--- src/rtl/cpu_pkg.sv ---
// ============================================================================
// Module   : cpu_pkg
// Brief    : Shared constants for the fetch front end.
// Revision : 1.0 - initial release
// ============================================================================
`default_nettype none

package cpu_pkg;

    localparam int unsigned  INSTR_W      = 32;
    localparam int unsigned  PC_STEP_DEF  = 4;
    localparam logic [63:0]  RESET_PC_DEF = 64'h0;
    localparam logic [4:0]   OPC_HALT     = 5'h1F;

    function automatic logic is_halt_opc(input logic [INSTR_W-1:0] word);
        return word[INSTR_W-1 -: 5] == OPC_HALT;
    endfunction

endpackage

`default_nettype wire

--- src/rtl/fetch_buffer.sv ---
// ============================================================================
// Module   : fetch_buffer
// Brief    : Output slot plus one prefetch slot behind a valid/ready handshake.
// Revision : 1.0 - initial release
// ============================================================================
`default_nettype none

module fetch_buffer
    import cpu_pkg::*;
#(
    parameter int unsigned ADDR_W = 64
) (
    input  logic                clk,
    input  logic                reset,
    input  logic                flush,
    input  logic                ready,
    input  logic                load,
    input  logic [INSTR_W-1:0]  load_instr,
    input  logic [ADDR_W-1:0]   load_pc,
    output logic [INSTR_W-1:0]  instr,
    output logic [ADDR_W-1:0]   pc,
    output logic                instr_valid,
    output logic                pf_valid
);

    logic [INSTR_W-1:0] pf_instr;
    logic [ADDR_W-1:0]  pf_pc;
    logic               advance;

    // Output slot may be refilled when it is empty or being consumed now.
    assign advance = ~instr_valid | ready;

    always_ff @(posedge clk or posedge reset) begin
        if (reset) begin
            instr       <= '0;
            pc          <= '0;
            instr_valid <= 1'b0;
            pf_instr    <= '0;
            pf_pc       <= '0;
            pf_valid    <= 1'b0;
        end else if (flush) begin
            instr_valid <= 1'b0;
            pf_valid    <= 1'b0;
        end else if (advance) begin
            if (pf_valid) begin
                instr       <= pf_instr;
                pc          <= pf_pc;
                instr_valid <= 1'b1;
                pf_valid    <= load;
                pf_instr    <= load_instr;
                pf_pc       <= load_pc;
            end else if (load) begin
                instr       <= load_instr;
                pc          <= load_pc;
                instr_valid <= 1'b1;
            end else begin
                instr_valid <= 1'b0;
            end
        end else if (load) begin
            pf_instr <= load_instr;
            pf_pc    <= load_pc;
            pf_valid <= 1'b1;
        end
    end

endmodule

`default_nettype wire

--- src/rtl/instr_fetch.sv ---
// ============================================================================
// Module   : instr_fetch
// Brief    : PC owner issuing single-outstanding imem reads toward decode.
// Revision : 1.0 - initial release
// ============================================================================
`default_nettype none

module instr_fetch
    import cpu_pkg::*;
#(
    parameter int unsigned       ADDR_W   = 64,
    parameter logic [ADDR_W-1:0] RESET_PC = ADDR_W'(RESET_PC_DEF),
    parameter int unsigned       PC_STEP  = PC_STEP_DEF
) (
    input  logic                clk,
    input  logic                reset,
    output logic                imem_req,
    output logic [ADDR_W-1:0]   imem_addr,
    input  logic [INSTR_W-1:0]  imem_rdata,
    input  logic                imem_valid,
    output logic [INSTR_W-1:0]  instr,
    output logic [ADDR_W-1:0]   pc,
    output logic                instr_valid,
    input  logic                instr_ready,
    input  logic                pc_src,
    input  logic [ADDR_W-1:0]   branch_target,
    input  logic                halt,
    output logic                halted
);

    logic [ADDR_W-1:0] fetch_pc;
    logic              out_req;
    logic              drop;
    logic              pf_valid;
    logic              accept;
    logic              halt_now;
    logic              redirect;
    logic              flush;
    logic              resp;
    logic              deliver;
    logic              issue;

    always_comb begin
        accept   = instr_valid & instr_ready;
        halt_now = accept & halt;
        redirect = accept & pc_src & ~halt;
        flush    = halt_now | redirect;
        resp     = imem_valid & out_req;
        // A response coinciding with a flush belongs to the old stream.
        deliver  = resp & ~drop & ~flush & ~halted;
        issue    = ~halted & ~out_req & ~pf_valid & ~flush;
    end

    fetch_buffer #(
        .ADDR_W (ADDR_W)
    ) u_fetch_buffer (
        .clk         (clk),
        .reset       (reset),
        .flush       (flush),
        .ready       (instr_ready),
        .load        (deliver),
        .load_instr  (imem_rdata),
        .load_pc     (imem_addr),
        .instr       (instr),
        .pc          (pc),
        .instr_valid (instr_valid),
        .pf_valid    (pf_valid)
    );

    always_ff @(posedge clk or posedge reset) begin
        if (reset) begin
            fetch_pc  <= RESET_PC;
            imem_addr <= RESET_PC;
            imem_req  <= 1'b0;
            out_req   <= 1'b0;
            drop      <= 1'b0;
            halted    <= 1'b0;
        end else begin
            imem_req <= issue;
            if (issue) begin
                imem_addr <= fetch_pc;
                fetch_pc  <= fetch_pc + ADDR_W'(PC_STEP);
                out_req   <= 1'b1;
            end else if (resp) begin
                out_req <= 1'b0;
            end
            if (redirect) begin
                fetch_pc <= branch_target;
            end
            // Mark a read still in flight across a redirect so its word is discarded.
            if (resp) begin
                drop <= 1'b0;
            end else if (redirect) begin
                drop <= out_req;
            end
            if (halt_now) begin
                halted <= 1'b1;
            end
        end
    end

endmodule

`default_nettype wire

--- config.mk ---
export PLATFORM = ihp-sg13g2
export DESIGN_NAME = instr_fetch
export DESIGN_NICKNAME = d
export VERILOG_FILES = /design/src/rtl/cpu_pkg.sv /design/src/rtl/fetch_buffer.sv /design/src/rtl/instr_fetch.sv
export SDC_FILE = /design/constraint.sdc
export NUM_CORES = 1
export LEC_CHECK = 0
export CAP_MARGIN = 20
export CORE_UTILIZATION = 37
export DETAILED_ROUTE_END_ITERATION = 10
export DONT_BUFFER_PORTS = 1
export RECOVER_POWER = 25
export SETUP_SLACK_MARGIN = 0.15
export SYNTH_ARGS = -nofsm -noshare
export SYNTH_HDL_FRONTEND = slang
export SYNTH_SLANG_ARGS = --single-unit
export TNS_END_PERCENT = 100
--- constraint.sdc ---
create_clock -name clk -period 8.7 [get_ports clk]
set_input_delay 1.74 -clock clk [delete_from_list [all_inputs] [get_ports clk]]
set_output_delay 1.74 -clock clk [all_outputs]
set_load 0.05 [all_outputs]
==> results of run 1 <==
layout make-up:
cell class,instances,share of cell area (%)
flip-flops and latches,326,53.17
multi-input cells,783,34.39
clock buffers,57,7.955
repair buffers,157,3.793
inverters,37,0.6705
clock inverters,1,0.02416
state kept, by name (all words and copies together), names as in the netlist:
register / cells
fetch_pc: 64
imem_addr: 64
u_fetch_buffer.pc: 64
u_fetch_buffer.pf_pc: 64
u_fetch_buffer.instr: 32
u_fetch_buffer.pf_instr: 32
drop: 1
halted: 1
imem_req: 1
out_req: 1
u_fetch_buffer.instr_valid: 1
u_fetch_buffer.pf_valid: 1
cells in the mapped netlist:
library cell	n	area share (%)
sg13g2_dfrbpq_1	326	58
sg13g2_mux2_1	326	22
sg13g2_nand2_1	90	2.4
sg13g2_o21ai_1	74	2.5
sg13g2_nand3_1	65	2.2
sg13g2_buf_1	57	1.5
sg13g2_inv_1	37	0.74
sg13g2_nand4_1	35	1.4
sg13g2_buf_2	34	1.1
sg13g2_a22oi_1	27	1.1
sg13g2_nor2_1	22	0.58
sg13g2_and2_1	21	0.70
sg13g2_a21o_1	16	0.74
sg13g2_nor3_1	16	0.53
sg13g2_nor4_1	16	0.64
sg13g2_or4_1	13	0.69
sg13g2_and3_1	11	0.51
sg13g2_nand2b_1	11	0.36
sg13g2_nand3b_1	8	0.37
sg13g2_a21oi_1	7	0.23
sg13g2_buf_8	5	0.43
sg13g2_nor4_2	5	0.40
sg13g2_or2_1	5	0.17
sg13g2_or3_1	5	0.23
sg13g2_and4_1	4	0.21
sg13g2_a221oi_1	3	0.16
sg13g2_buf_4	3	0.16
sg13g2_nor2b_1	1	0.033
sg13g2_nor3_2	1	0.060
sg13g2_xor2_1	1	0.053
worst paths after layout:
path / end / slack, ns / cells past startpoint / start
min in group asynchronous: u_fetch_buffer.instr[19] / 1.80 / 2 / reset
max reg2reg: u_fetch_buffer.pf_instr[19] / 6.08 / 8 / u_fetch_buffer.instr_valid
min reg2reg: drop / 0.30 / 2 / drop
max: u_fetch_buffer.pf_instr[19] / 5.12 / 8 / imem_valid
min: drop / 0.30 / 2 / drop
max in group asynchronous: imem_addr[17] / 5.62 / 7 / reset
per-stage QoR:
step	area [um^2]	hold WS (ns)	util (%)	power [W]
after floorplan	27380	0.2689	-	0.004256
after global placement	27640	0.2831	37.91	0.004466
after detailed placement	27640	0.2901	37.91	0.004490
after CTS	30040	0.2999	41.20	0.005819
after global routing	30040	0.3252	41.20	0.006004
final	30040	0.2961	41.20	0.005781
worst max-delay path, delay by kind of cell:
kind	cells	cell delay (ns)
multiplexers	1	0.21
AND/OR/NAND/NOR	2	0.31
buffers and inverters	4	1.13
AO/OA/AOI/OAI	1	0.39
power breakdown:
| part | switching, W | total (W) | internal [W] |
|---|---|---|---|
| Sequential | 0.000874 | 0.00375 | 0.00288 |
| Clock | 0.000447 | 0.00132 | 0.000873 |
| Combinational | 0.000297 | 0.000708 | 0.000410 |
per-layer routing:
metal,up-vias,global-route usage [%]
Metal5,-,0
Metal4,0,0.07656
Metal1,4955,-
Metal2,4761,17.54
Metal3,188,13.48
logic make-up after synthesis:
kind of cell / Yosys count / synth area share [%]
AOI/OAI and AO/OA: 127 / 4.654
xor gates and xnor gates: 1 / 0.05301
and+or+nand+nor: 329 / 11.41
muxes: 326 / 21.60
DFF: 326 / 58.32
buffers and inverters: 136 / 3.962
placed cells by master (no fill, tap or decap), types with 8 or more instances in the layout:
cell / count
sg13g2_or4_1: 13
sg13g2_buf_1: 157
sg13g2_nand2b_1: 11
sg13g2_buf_8: 9
sg13g2_nand2_1: 90
sg13g2_a22oi_1: 27
sg13g2_inv_1: 37
sg13g2_o21ai_1: 74
sg13g2_a21o_1: 16
sg13g2_nor2_1: 22
sg13g2_and3_1: 11
sg13g2_nand3_1: 65
sg13g2_and2_1: 21
sg13g2_nor4_1: 16
sg13g2_mux2_1: 326
sg13g2_nand3b_1: 8
sg13g2_dfrbpq_1: 326
sg13g2_nor3_1: 16
sg13g2_nand4_1: 35
sg13g2_buf_16: 48
==> flow_summary.yaml, run 1 <==
layout:
  syn_to_final_growth_pct: 9.687
  insertedDiodeCount: 0
  drive_gt1_share_pct: 4.702
  final-instance-count-excl-fill: 1361
  regArea_mm2: 0.01597
  layout.filler_cells: 4175
  finalNetCount: 1457
  multi_input_area_mm2: 0.01033
timing:
  fanout_violations: 0
  grt_setup_unrepaired: "no"
  final.setup.tns_ns: 0
  final_min_period_over_clock_period_pct: 41.13
  slew-limit-headroom_pct: 79.25
  timing.clock.skew_ns: 0.01180
  final_hold_viol_count: 0
  worstMarginPinSlew_ns: 0.5203
  fmax_ghz: 0.2795
  final_max_slew_viol_count: 0
  layout_min_cycle_time_ns: 3.578
  setup_slack_after_layout_ns: 5.122
  setup_viol_count_final: 0
clocking:
  cts_setup_buffers: 0
  post_cts_resized: 0
  holdBufCountCts: 0
  tritoncts.num_buffers: 50
  clock-sinks: 326
  cts_htree_levels: 3
  cts_buffer_depth: 3
  clk_latency_worst_skew_pair_ns: 0.33
  clock_tree.root_cell: "sg13g2_buf_8"
  path_clk_slew_ns: 0.03
  cts_tree: "built"
place:
  gp_congestion: 0.5161
  hpwl_mm: 43.85
  place_worst_setup_slack_ns: 4.698
  port_buffers: 0
  placedCellCount: 1303
synthesis:
  seq_area_frac_synth_pct: 58.32
  synth.ff_latch_count: 326
  syn-num-nets: 1347
  synth_cell_type_count: 30
  synth-warning-count: 1
  postSynthCellCount: 1245
  syn-cell-area_mm2: 0.02738
  syn-mean-instance-area_um2: 22.00
setup_path:
  timing.critical_path.mode_cell: "sg13g2_buf_1"
  setup.worst_path.end_class: "register"
  critPathLaunchType: "input pin"
  worst-path-max-fanout: 8
  timing.critical_path.arrival_ns: 3.78
  timing.critical_path.required_ns: 8.90
  timing.setup.critical_path_class: "input pin to register"
  critical-path-max-stage-delay_ns: 0.39
  crit_chain: "nand4_1 -> or2_1 -> a21oi_1 -> buf_1 -> buf_1 -> buf_1 -> buf_1 -> mux2_1"
  cp_max_delay_cell: "sg13g2_a21oi_1"
floorplanning:
  std_cell_rows: 71
  start_util_pct: 37.56
  die_h_um: 307.1
  core_mm2: 0.07291
  floorplan.io_pins: 265
  dieArea_mm2: 0.09428
  die_span_x_um: 307.1
  tap_cell_count: 0
global_route:
  pin_count_of_the_biggest_net_entering_global_routing: 9
  number_of_antenna_violations_at_the_first_check_in_global_routing: 0
  grt-ovfl-total: 0
  via_count_of_the_first_global_routing_pass: 10480
  grt_pass1_wl_mm: 82.83
  grtUsageTotal_pct: 7.694
hold_path:
  holdCritPathClass: "register to register"
pwr:
  ir_drop_mv: 2.638
  p_per_area_mw_per_mm2: 192.5
  leakage_nw: 2889
route:
  routed_wl_mm: 56.27
  routed-via-count: 9904
  drt-initial-drc-count: 500
  final_antenna_net_count: 0
  first_pass_iters: 5
  dr_wl_metal4_mm: 1.167
  metal2Wirelength_mm: 27.51
  wire_length_per_cell_um: 41.35
  metal3WireLength_mm: 27.59
  top_layer: "Metal4"
  drc: 0
  drt-vias-per-instance: 7.277
flow_run:
  cap_violations: 0
outcome:
  status: "completed"
No activity file was read; power rests on OpenSTA's default activity.
==> inputs of run 2 (changes only) <==
clock period = 3.7 ns   (was 8.7 ns; I/O delays follow)
==> run 2 against run 1 <==
Against the previous run:
- clock power increased by 140%
- via count shrank 0.87%
- total power is 140% higher
- worst setup slack worse by 3.6 ns
- sequential share of layout area barely moved
- critical endpoint is now fetch_pc[32]
- largest cell class unchanged
- largest power group unchanged
==> flow_summary.yaml, run 2 (synthesis results as in run 1) <==
setup_path:
  worst-path-max-fanout: 8
  timing.critical_path.arrival_ns: 2.42
  setup.worst_path.end_class: "register"
  critPathLaunchType: "register"
  timing.critical_path.required_ns: 3.90
  timing.setup.critical_path_class: "register to register"
global_route:
  grt-ovfl-total: 0
  via_count_of_the_first_global_routing_pass: 10290
  number_of_antenna_violations_at_the_first_check_in_global_routing: 0
  grtUsageTotal_pct: 7.646
  grt_pass1_wl_mm: 82.14
  pin_count_of_the_biggest_net_entering_global_routing: 9
layout:
  most_frequent_cells_in_the_layout: "sg13g2_mux2_1, sg13g2_dfrbpq_1, sg13g2_buf_1, sg13g2_nand2_1, sg13g2_o21ai_1"
  syn_to_final_growth_pct: 9.726
  finalCoreUtilization_pct: 41.21
  regArea_mm2: 0.01597
  drive_gt1_share_pct: 4.846
  insertedDiodeCount: 0
  layout.filler_cells: 4220
  multi_input_area_mm2: 0.01033
  finalNetCount: 1458
clocking:
  cts_buffer_depth: 3
  cts_tree: "built"
  cts_setup_buffers: 0
  cts_htree_levels: 3
  post_cts_resized: 0
  clk_latency_worst_skew_pair_ns: 0.34
  holdBufCountCts: 0
  clock_tree.root_cell: "sg13g2_buf_8"
  tritoncts.num_buffers: 50
  clock-sinks: 326
  path_clk_slew_ns: 0.03
timing:
  setup_slack_after_layout_ns: 1.475
  layout_min_cycle_time_ns: 2.225
  final_hold_viol_count: 0
  setup_viol_count_final: 0
  final_max_slew_viol_count: 0
  fmax_ghz: 0.4495
  fanout_violations: 0
  timing.clock.skew_ns: 0.01280
  final.setup.tns_ns: 0
  worstMarginPinSlew_ns: 0.4953
  grt_setup_unrepaired: "no"
  slew-limit-headroom_pct: 80.25
  final_min_period_over_clock_period_pct: 60.12
route:
  routed_wl_mm: 56.15
  wire_length_per_cell_um: 41.23
  drc: 0
  routed-via-count: 9818
  drt-initial-drc-count: 570
  final_antenna_net_count: 0
  first_pass_iters: 5
  drt-vias-per-instance: 7.209
hold_path:
  holdCritPathClass: "register to register"
pwr:
  power.switching_fraction_pct: 28.01
  comb_power_share_pct: 12.1
  leakage_nw: 2880
  p_per_area_mw_per_mm2: 452.2
  intPower_w: 0.009779
  net-switching-power_w: 0.003805
  ir_drop_mv: 4.970
  clock_power_share_pct: 22.9
  seq_power_share_pct: 65.0
floorplanning:
  core_mm2: 0.07291
  std_cell_rows: 71
  die_span_x_um: 307.1
  start_util_pct: 37.56
  dieArea_mm2: 0.09428
  floorplan.io_pins: 265
  tap_cell_count: 0
  die_h_um: 307.1
place:
  port_buffers: 0
  hpwl_mm: 44.03
  place_worst_setup_slack_ns: 1.188
  gp_congestion: 0.5100
flow_run:
  cap_violations: 0
outcome:
  status: "completed"
[run 2: per-stage QoR]
step | cell area, um^2 | power [W] | instances | hold WS [ns]
4_1_cts | 30060 | 0.01367 | 1362 | 0.3044
5_1_grt | 30050 | 0.01410 | 1362 | 0.3226
3_3_place_gp | 27660 | 0.01049 | 1304 | 0.2825
6_report | 30050 | 0.01359 | 1362 | 0.2993
2_1_floorplan | 27390 | 0.009920 | 1245 | 0.2689
3_5_place_dp | 27660 | 0.01055 | 1304 | 0.2948
[run 2: power by group through the flow]
| stage | registers, W | logic [W] | clock network, W |
|---|---|---|---|
| 6_report | 0.00883 | 0.00164 | 0.00311 |
| 5_1_grt | 0.00901 | 0.00182 | 0.00327 |
| 4_1_cts | 0.00888 | 0.00164 | 0.00314 |
| 3_5_place_dp | 0.00892 | 0.00163 | 0 |
| 3_3_place_gp | 0.00889 | 0.00160 | 0 |
| 2_1_floorplan | 0.00846 | 0.00146 | 0 |
[run 2: cell type report]
| class | count | share of cell area [%] |
|---|---|---|
| clock buffers | 57 | 7.952 |
| clock inverters | 1 | 0.02415 |
| inverters | 37 | 0.6702 |
| multi-input cells | 783 | 34.38 |
| flip-flops and latches | 326 | 53.15 |
| repair buffers | 158 | 3.828 |
[run 2: worst paths after layout]
path | startpoint | to | slack, ns | depth (start not counted)
worst min register to register | drop | drop | 0.30 | 2
min in group asynchronous | reset | u_fetch_buffer.pf_pc[36] | 0.72 | 1
max in group asynchronous | reset | u_fetch_buffer.instr_valid | 1.85 | 5
worst max-delay path | fetch_pc[6] | fetch_pc[32] | 1.48 | 7
worst min-delay path | drop | drop | 0.30 | 2
worst max register to register | fetch_pc[6] | fetch_pc[32] | 1.48 | 7
[run 2: per-layer routing]
metal | global-route usage (%) | routed length [um] | up-vias
Metal5 | 0 | 14 | -
Metal4 | 0.1306 | 1064 | 3
Metal3 | 13.33 | 27290 | 178
Metal2 | 17.47 | 27790 | 4675
Metal1 | - | - | 4962
[run 2: critical path, stage by stage (launching register included)]
cell and delay [ns]:
sg13g2_dfrbpq_1 0.24, sg13g2_nand4_1 0.31, sg13g2_nor4_2 0.50, sg13g2_buf_1 0.23, sg13g2_buf_1 0.19, sg13g2_nand3_1 0.31, sg13g2_o21ai_1 0.18, sg13g2_nand4_1 0.13
